**src/rtl/otter_io_pkg.sv**
```systemverilog
// otter_io_pkg: address map constants and decode helper for the OTTER I/O hub.
package otter_io_pkg;
    localparam logic [31:0] BASE_IN_DEF  = 32'h11008000;
    localparam logic [31:0] BASE_OUT_DEF = 32'h1100C000;
    localparam logic [31:0] OFS_SW   = 32'h0;
    localparam logic [31:0] OFS_BTN  = 32'h4;
    localparam logic [31:0] OFS_PEND = 32'h8;
    localparam logic [31:0] OFS_MASK = 32'hC;
    localparam int OUT_STRIDE = 4;

    function automatic logic addr_hit(input logic [31:0] addr, input logic [31:0] base, input logic [31:0] ofs);
        return addr == base + ofs;
    endfunction
endpackage

```
**src/rtl/otter_debounce.sv**
```systemverilog
// otter_debounce: 2-flop synchroniser plus counter debouncer with a pulse on each 0->1 change of db.
module otter_debounce #(
    parameter int DB_CYCLES = 16
) (
    input  logic clk,
    input  logic rst,
    input  logic raw,
    output logic db,
    output logic rise
);
    localparam int CW = $clog2(DB_CYCLES);
    localparam logic [CW-1:0] LAST = CW'(DB_CYCLES - 1);
    logic meta, sync_q, expire;
    logic [CW-1:0] cnt;
    assign expire = (sync_q != db) && (cnt == LAST);
    assign rise = expire && !db;
    always_ff @(posedge clk) begin
        if (rst) begin
            meta   <= 1'b0;
            sync_q <= 1'b0;
            cnt    <= '0;
            db     <= 1'b0;
        end else begin
            meta   <= raw;
            sync_q <= meta;
            cnt    <= (sync_q == db || expire) ? '0 : cnt + 1'b1;
            if (expire)
                db <= ~db;
        end
    end
endmodule

```
**src/rtl/otter_io_hub.sv**
```systemverilog
// otter_io_hub: IOBUS-mapped output registers, synchronised switches, debounced buttons
// with W1C pending capture and a registered, maskable interrupt request.
module otter_io_hub
    import otter_io_pkg::*;
#(
    parameter int          N_OUT     = 4,
    parameter int          OUT_W     = 16,
    parameter int          N_BTN     = 5,
    parameter int          SW_W      = 16,
    parameter int          DB_CYCLES = 16,
    parameter logic [31:0] BASE_IN   = BASE_IN_DEF,
    parameter logic [31:0] BASE_OUT  = BASE_OUT_DEF
) (
    input  logic                   CLK,
    input  logic                   RST,
    input  logic [31:0]            IOBUS_ADDR,
    input  logic [31:0]            IOBUS_OUT,
    input  logic                   IOBUS_WR,
    output logic [31:0]            IOBUS_IN,
    input  logic [SW_W-1:0]        switches,
    input  logic [N_BTN-1:0]       buttons,
    output logic [N_OUT*OUT_W-1:0] out_regs,
    output logic                   intr
);
    logic [SW_W-1:0] sw_meta, sw_sync;
    logic [N_BTN-1:0] db, rise, pending, mask, pending_next, mask_next, clr;
    logic [N_OUT-1:0][OUT_W-1:0] out_q;
    logic unused_bits;
    assign unused_bits = ^IOBUS_OUT;
    assign out_regs = out_q;

    for (genvar b = 0; b < N_BTN; b++) begin : g_btn
        otter_debounce #(.DB_CYCLES(DB_CYCLES)) u_db (
            .clk(CLK), .rst(RST), .raw(buttons[b]), .db(db[b]), .rise(rise[b])
        );
    end

    // A rise in the same cycle as a W1C of that bit wins.
    always_comb begin
        clr = (IOBUS_WR && addr_hit(IOBUS_ADDR, BASE_IN, OFS_PEND)) ? IOBUS_OUT[N_BTN-1:0] : '0;
        mask_next = (IOBUS_WR && addr_hit(IOBUS_ADDR, BASE_IN, OFS_MASK)) ? IOBUS_OUT[N_BTN-1:0] : mask;
        pending_next = (pending & ~clr) | rise;
    end

    always_ff @(posedge CLK) begin
        if (RST) begin
            sw_meta <= '0;
            sw_sync <= '0;
            pending <= '0;
            mask    <= '0;
            intr    <= 1'b0;
            out_q   <= '0;
        end else begin
            sw_meta <= switches;
            sw_sync <= sw_meta;
            pending <= pending_next;
            mask    <= mask_next;
            intr    <= |(pending_next & mask_next);
            for (int i = 0; i < N_OUT; i++)
                if (IOBUS_WR && addr_hit(IOBUS_ADDR, BASE_OUT, OUT_STRIDE * i))
                    out_q[i] <= IOBUS_OUT[OUT_W-1:0];
        end
    end

    always_comb begin
        IOBUS_IN = '0;
        if (addr_hit(IOBUS_ADDR, BASE_IN, OFS_SW))   IOBUS_IN = 32'(sw_sync);
        if (addr_hit(IOBUS_ADDR, BASE_IN, OFS_BTN))  IOBUS_IN = 32'(db);
        if (addr_hit(IOBUS_ADDR, BASE_IN, OFS_PEND)) IOBUS_IN = 32'(pending);
        if (addr_hit(IOBUS_ADDR, BASE_IN, OFS_MASK)) IOBUS_IN = 32'(mask);
        for (int i = 0; i < N_OUT; i++)
            if (addr_hit(IOBUS_ADDR, BASE_OUT, OUT_STRIDE * i))
                IOBUS_IN = 32'(out_q[i]);
    end
endmodule

```
**config.mk**
```make
export PLATFORM = asap7
export DESIGN_NAME = otter_io_hub
export DESIGN_NICKNAME = d
export VERILOG_FILES = /design/src/rtl/otter_io_pkg.sv /design/src/rtl/otter_debounce.sv /design/src/rtl/otter_io_hub.sv
export SDC_FILE = /design/constraint.sdc
export NUM_CORES = 1
export LEC_CHECK = 0
export ABC_CLOCK_PERIOD_IN_PS = 960
export BUFFER_PORTS_ARGS = -buffer_cell BUFx2_ASAP7_75t_R
export CAP_MARGIN = 20
export CELL_PAD_IN_SITES_DETAIL_PLACEMENT = 1
export CELL_PAD_IN_SITES_GLOBAL_PLACEMENT = 2
export CORE_AREA = 1 1 19.3 19.5
export CORNER = WC
export CTS_BUF_LIST = BUFx8_ASAP7_75t_R
export CTS_CLUSTER_SIZE = 30
export DETAILED_ROUTE_END_ITERATION = 8
export DIE_AREA = 0 0 20.3 20.5
export GPL_TIMING_DRIVEN = 0
export PLACE_DENSITY = 0.8
export SLEW_MARGIN = 10
export SYNTH_ARGS = -nofsm -noshare
export SYNTH_HDL_FRONTEND = slang
export SYNTH_SLANG_ARGS = --single-unit
```
**constraint.sdc**
```tcl
# times in ps, capacitances in fF
create_clock -name CLK -period 960 [get_ports CLK]
set_input_delay 48 -clock CLK [delete_from_list [all_inputs] [get_ports CLK]]
set_output_delay 48 -clock CLK [all_outputs]
set_load 5 [all_outputs]
```
Word level (Yosys, flattened, before mapping)

Cells that the tools add are included.

Equal/unequal tests: 23
Bitwise gates (word level): 9
Reduce and logical (&&, ||, !) cells: 32
Multiplexer cells: 10
$add $sub $neg: 5

Operators with widths:

| cell                   | number |
|---|---|
| $eq A32 B29 Y1 const B | 8 |
| $mux W32               | 7 |
| $add A4 B1 Y4 const B  | 5 |
| $eq A4 B4 Y1 const B   | 5 |
| $logic_and A1 B1 Y1    | 16 |
| $mux W16               | 1 |
| $and A5 B5 Y5          | 2 |
| $mux W5                | 2 |
| $reduce_or A2 Y1       | 5 |
| $eq A1 B1 Y1           | 5 |
| $logic_not A1 Y1       | 5 |
| $logic_or A1 B1 Y1     | 5 |
| $ne A1 B1 Y1           | 5 |
| $not A1 Y1             | 5 |
| $not A5 Y5             | 1 |
| $or A5 B5 Y5           | 1 |
| $reduce_or A5 Y1       | 1 |

Output and inout port bits: 97
Register bits: 142

Longest topological paths before layout

Gate-level depths: netlist (run 1).

Depth in word-level cells: 9
Gate-level depth with buffers: 10
Gate-level depth less buffers: 7

Cells and area by module

From an unflattened synthesis (run 1), not the netlist that was laid out.

Cell total of the unflattened synthesis: 777
Area, all modules: 99.377 sq um

Modules (own cells, without submodules):

| module         | area an instance (sq um) | sequential area each (sq um) | cells an instance | times used |
|---|---|---|---|---|
| otter_io_hub   | 79.548                   | 31.201                       | 647               | 1 |
| otter_debounce | 3.966                    | 2.041                        | 26                | 5 |

Worst setup path before layout (run 1)

No wires, ideal clock.

Path type: in2out
Start point: input IOBUS_ADDR[13]
End point: output IOBUS_IN[0]
Cell stages on the path: 10
Buffers on the path: 3
Required time: 912.0 ps
Arrival time: 528.7 ps
Slack: 383.3 ps
Cells stage by stage: OR4x1 > OR5x1 > BUFx3 > OR4x1 > BUFx6f > OR2x6 > BUFx12f > OA21x2 > OA211x2 > OAI22x1

Longest elaborated chain between the ends: 9
Elaborated cells on any way between the ends: 16

RTL lines:

| what                  | RTL line           | source |
|---|---|---|
| start: declaration    | otter_io_hub.sv:16 | `input logic [31:0] IOBUS_ADDR,` |
| $eq A32 B29 Y1        | otter_io_pkg.sv:12 | `return addr == base + ofs;` |
| $mux W16              | otter_io_hub.sv:67 | `if (addr_hit(IOBUS_ADDR, BASE_IN, OFS_SW)) IOBUS_IN = 32'(sw_sync);` |
| $mux W32              | otter_io_hub.sv:68 | `if (addr_hit(IOBUS_ADDR, BASE_IN, OFS_BTN)) IOBUS_IN = 32'(db);` |
| $mux W32              | otter_io_hub.sv:69 | `if (addr_hit(IOBUS_ADDR, BASE_IN, OFS_PEND)) IOBUS_IN = 32'(pending);` |
| $mux W32              | otter_io_hub.sv:70 | `if (addr_hit(IOBUS_ADDR, BASE_IN, OFS_MASK)) IOBUS_IN = 32'(mask);` |
| $mux W32 (3 in a row) | otter_io_hub.sv:72 | `if (addr_hit(IOBUS_ADDR, BASE_OUT, OUT_STRIDE * i))` |
| $mux W32 *            | otter_io_hub.sv:72 |  |
| end: declaration      | otter_io_hub.sv:19 | `output logic [31:0] IOBUS_IN,` |

Every way passes the cells marked *; elsewhere a longest branch is shown, timed or not.

Final worst setup path (run 1)

Start point: input IOBUS_ADDR[13]
End point: output IOBUS_IN[13]

Same word-level chain as after synthesis.

==> reports/metrics.yaml, run 1 <==
rows: 68
crit_start: "IOBUS_ADDR[13]"
start_kind: "primary input"
final.setup.tns_ps: 0
finClkSkew_ps: 6.77
final_cell_mix: "290 x BUFx2, 142 x DFFHQNx1, 90 x INVx1, 80 x NAND2x1, 73 x OA211x2"
r2r_start: "g_btn[3].u_db.cnt[0]"
synth_ff_type: "DFFHQNx1"
finalNetCount: 1076
cts_buffer_depth: 2
ys_types: 33
powerDensity_nw_per_um2: 2220
overflow: 0
m2Wirelength_um: 1060
dpl_cell_area_um2: 115
worstPathCellList: "BUFx2 > OR4x1 > OR5x1 > BUFx3 > OR4x1 > BUFx6f > NOR2x2 > BUFx3 > AND2x2 > OA222x2 > OAI22x1 > BUFx2"
chipHeight_um: 20.5
grt_max_degree: 17
wl_m3_um: 1150
die_w_um: 20.3
wl_per_cell_um: 2.22
clkPwrFrac_pct: 41.0
core_um2: 335
dr.pass1.iters: 4
fin_ws_ps: 275
setup_viol_count_final: 0
cts_setup_buffers: 0
cts_root_buffer: "BUFx8"
route.detailed.drc: 0
cts_buffers: 17
r2r_setup_slack_ps: 573
gp_congestion: 0.558
crit_buf_inv: 5
cts_tree: "done"
worstPathMaxFanout: 10
synth_area_um2: 99.3
ys_warn_count: 1
fmax_mhz: 1460
die_area_um2: 416
async_reset_ff_share_pct: 0
grt_pass1_vias: 7113
drive_above_1_share_pct: 50.9
rsz0062_at_grt: "false"
start_util_pct: 29.6
netlist_instances: 781
cp-end-kind: "output pin"
postRouteAntennaNets: 0
antenna_cells: 0
postRouteWirelength_um: 2530
outcome: "finished, final reports clean"
dr_total_vias: 7343
seq_area_frac_synth_pct: 41.7
path_depth: 12
peakVddDrop_v: 0.000872
hold_viol: 0
path_class: "primary input to output pin"
worst_pin_slew_ps: 111
r2r_cells: 6
period_minus_slack_ps: 685
grt_use_total_pct: 7.37
grt_pass1_wl_um: 3770
finish.instance_area_um2: 121
drv_slew: 0
whs_path_depth: 3
io_buffers: 151
cp.arrival_ps: 637
fin_crit_sh_pct: 71.4
synth_seq_cells: 142
wl_m4_um: 197
critPathSlowestCell: "OR4x1"
hp-class: "primary input to register"
endpoint: "IOBUS_IN[13]"
htreeDepth: 4
critPathTopFamily: "simple AND/OR/NAND/NOR gates"
switching_share_pct: 24.1
ios: 185
worstHoldStart: "buttons[3]"
maxSlewHeadroom_pct: 65.3
nFillCells: 2065
layout_commonest_cell: "BUFx2"
cap_violations: 0
totalPowerFinal_w: 0.000269
postSynthAreaPerCell_um2: 0.127
dp_hpwl_um: 1990
cp.required_ps: 912
p_int_w: 0.000202
slowest_delay_ps: 86
drt_iter0_drc: 150
area_delta_synth_final_pct: 21.9
via_per_inst: 6.46
path_clk_slew_ps: 25
p_comb_share_pct: 6.6
place_ws_ps: 281
clock_sinks: 142
clock_latency_ps: 91
switchingPower_w: 0.0000648
r2r-end: "intr"
leakage_nw: 1820
seq_power_share_pct: 52.4
-- sequential cells by signal, indices dropped and copies added, names as in the netlist --
register	cells
out_regs	64
g_btn.u_db.cnt	20
sw_meta	16
sw_sync	16
g_btn.u_db.db	5
g_btn.u_db.meta	5
g_btn.u_db.sync_q	5
mask	5
pending	5
intr	1
-- through the flow --
stage	instances	util (%)	hold WS (ps)
after floorplan	796	-	57.6
after global placement	1083	34.3	72.0
after detailed placement	1083	34.3	72.4
after CTS	1137	36.1	6.93
after global routing	1137	36.1	5.16
final	1137	36.1	10.3
-- synthesized netlist by cell type (all sizes together) (3+ instances only) --
cell    number  area share [%]
AOI221       3            0.62
INV         88             3.9
NAND2       81             7.2
DFFHQN     142              42
OA222       11             1.9
OAI22       16             2.3
OAI21        9             1.1
OR3         20             1.8
AND2        45             4.0
XOR2         9             1.5
AO21        20             1.8
OA211       73             8.6
AO221        9             1.3
OR2         15             1.4
AND4         5            0.51
OA21        22             2.3
AND3        22             1.9
BUF        127             9.8
OR5          5            0.59
AOI21        4            0.47
NOR2        34             3.1
OR4         14             1.4
-- routing by layer --
metal / up-vias / GRT usage [%] / part of all wire, %
M5: 0 / 2.39 / 4.4
M2: 3923 / 16.8 / 42
M4: 97 / 2.32 / 7.8
M7: - / 0 / 0
M6: 0 / 0 / 0
M1: 2958 / - / -
M3: 365 / 14.4 / 46
-- how the worst min path moves through the flow --
stage,slack (ps),endpoint
2_1_floorplan,58,g_btn[0].u_db.meta
3_3_place_gp,72,sw_sync[7]
3_5_place_dp,72,sw_sync[6]
4_1_cts,7,sw_meta[2]
5_1_grt,5,sw_meta[0]
6_report,10,g_btn[3].u_db.meta
-- what timing repair did --
item / in CTS / in global routing
hold buffers: 22 / 0
gates resized for setup: 0 / 0
endpoints found under the hold margin: 22 / 0
-- final cells by class --
type	count	area, um2	share of cell area, %
Tie cell	16	0.700	0.578
Clock buffer	18	3.15	2.60
Clock inverter	14	1.36	1.12
Buffer	127	9.70	8.01
Sequential cell	142	41.4	34.2
Timing Repair Buffer	173	12.6	10.4
Inverter	88	3.85	3.18
Tap cell	136	3.97	3.28
Multi-Input combinational cell	423	44.3	36.6
-- worst reg2reg max path, delay by kind of cell, from the launching register on --
family	cells	stage delay (ps)
flops	1	99
simple gates	3	165
compound gates	3	103
-- kinds of logic after synthesis --
kind of cell	after synthesis	share of synthesized area (%)
AND/OR/NAND/NOR	243	22.2
buffers and inverters	215	13.6
AO/OA/AOI/OAI	171	21.0
flip-flops	142	41.7
XOR/XNOR	9	1.45
other	1	0.0440
-- power groups by stage --
stage               combinational [W]  clock [W]  sequential [W]
global route                0.0000186   0.000116        0.000141
finish                      0.0000177   0.000110        0.000141
detailed placement          0.0000166          0        0.000146
floorplan                  0.00000962          0        0.000145
CTS                         0.0000178   0.000112        0.000141
global placement            0.0000165          0        0.000146
Power figures use the tool's default switching activity.
==> run 2, diff against run 1 <==
Settings changed: ABC_CLOCK_PERIOD_IN_PS 960 to 590, PLACE_DENSITY 0.8 to 0.82.
Clock period 960 ps to 590 ps, I/O delays scaled along.
==> run 2 against run 1 <==
Against the previous run:
- the run now ends with setup timing unresolved
- power up 61%
- clock skew about the same
- register-to-register slack worse by 370 ps
- utilization up 1.1 points
- die area unchanged
- cell count up 2.7%
- wire length up 1.5%
- largest cell class unchanged
- highest routed layer unchanged
==> reports/metrics.yaml, run 2 (synthesis results as in run 1) <==
start_kind: "primary input"
core_um2: 335
io_buffers: 151
powerDensity_nw_per_um2: 3480
grt_max_degree: 17
final.setup.tns_ps: -9.11
grt_use_total_pct: 7.44
largest_reg_flops: 64
worst_pin_slew_ps: 120
die_w_um: 20.3
cts_buffers: 17
postRouteAntennaNets: 0
totalPowerFinal_w: 0.000434
antenna_cells: 0
final_cell_mix: "291 x BUFx2, 142 x DFFHQNx1, 89 x INVx1, 80 x NAND2x1, 73 x OA211x2"
htreeDepth: 4
wl_per_cell_um: 2.20
outcome: "finished, violations left"
worstPathMaxFanout: 5
gp_congestion: 0.572
dp_hpwl_um: 1990
hold_viol: 0
wl_m4_um: 218
cts_buffer_depth: 2
setup_viol_count_final: 6
rows: 68
postRouteWirelength_um: 2560
fin_crit_sh_pct: 101
path_class: "primary input to output pin"
dpl_cell_area_um2: 115
drt_iter0_drc: 143
maxSlewHeadroom_pct: 62.4
finalNetCount: 1107
layout_commonest_cell: "BUFx2"
m2Wirelength_um: 1060
area_delta_synth_final_pct: 25.5
start_util_pct: 29.6
cts_root_buffer: "BUFx8"
wl_m3_um: 1170
fin_ws_ps: -4.35
instances_no_fill: 1168
violations: "setup timing"
chipHeight_um: 20.5
rsz0062_at_grt: "true"
path_clk_slew_ps: 24
grt_pass1_vias: 7265
drv_slew: 0
dr.pass1.iters: 4
cp-end-kind: "output pin"
hp-class: "primary input to register"
grt_pass1_wl_um: 3830
cp.required_ps: 561
dr_total_vias: 7642
fmax_mhz: 1680
route.detailed.drc: 0
drive_above_1_share_pct: 52.7
place_inst: 1083
clock_latency_ps: 92
die_area_um2: 416
ios: 185
leakage_nw: 1920
period_minus_slack_ps: 594
finish.instance_area_um2: 125
cap_violations: 0
finClkSkew_ps: 6.74
cp.arrival_ps: 565
via_per_inst: 6.54
clock_sinks: 142
whs_ps: 5.52
peakVddDrop_v: 0.00130
overflow: 0
cts_tree: "done"
## run 2: per-layer routing
layer	vias up	part of all wire (%)	GRT usage, %
M5	0	4.3	2.25
M6	0	0	0
M1	3020	-	-
M4	102	8.5	2.58
M3	406	46	14.4
M7	-	0	0
M2	4114	41	17.1
## run 2: timing repair
action | 4_1_cts | 5_1_grt
setup buffers | 7 | 4
hold buffers | 43 | 0
hold endpoints to repair | 26 | 0
endpoints found under the setup margin | 16 | 16
resized for setup | 23 | 27
pin swaps | 11 | 17
cloned | 2 | 1
## run 2: final cells by class
| cell class | count | area [um2] |
|---|---|---|
| Tie cell | 16 | 0.700 |
| Tap cell | 136 | 3.97 |
| Clock buffer | 17 | 2.97 |
| Buffer | 123 | 9.42 |
| Clock inverter | 15 | 1.20 |
| Sequential cell | 142 | 41.4 |
| Timing Repair Buffer | 208 | 16.1 |
| Multi-Input combinational cell | 423 | 45.0 |
| Fill cell | 2069 | 211 |
| Inverter | 88 | 3.85 |
## run 2: metrics by stage
stage	worst slack [ps]	util [%]
global placement	-52.4	34.3
finish	-4.35	37.2
CTS	-1.26	36.7
floorplan	50.3	-
global route	-14.1	37.2
detailed placement	-54.7	34.3
## run 2: worst max-delay path, stage by stage
cell and delay [ps]:
BUFx12f 19, OR4x1 58, OR5x1 66, BUFx3 36
OR4x1 84, BUFx3 50, NOR2x2 31, BUFx6f 41
AND2x2 30, OA222x2 54, OAI22x1 19, BUFx3 41
## run 2: final timing paths
| path | slack, ps | endpoint | depth (start not counted) | start |
|---|---|---|---|---|
| worst max-delay path | -4 | IOBUS_IN[11] | 12 | IOBUS_ADDR[13] |
| worst min-delay path | 6 | g_btn[3].u_db.sync_q | 3 | RST |
| worst max register to register | 199 | intr | 6 | g_btn[3].u_db.cnt[0] |
| worst min register to register | 70 | sw_sync[13] | 1 | sw_meta[13] |
## run 2: report_power, final
part	internal [W]	total, W	switching (W)
combinational	0.0000142	0.0000304	0.0000147
clock	0.0000849	0.000174	0.0000894
sequential	0.000227	0.000229	0.00000152
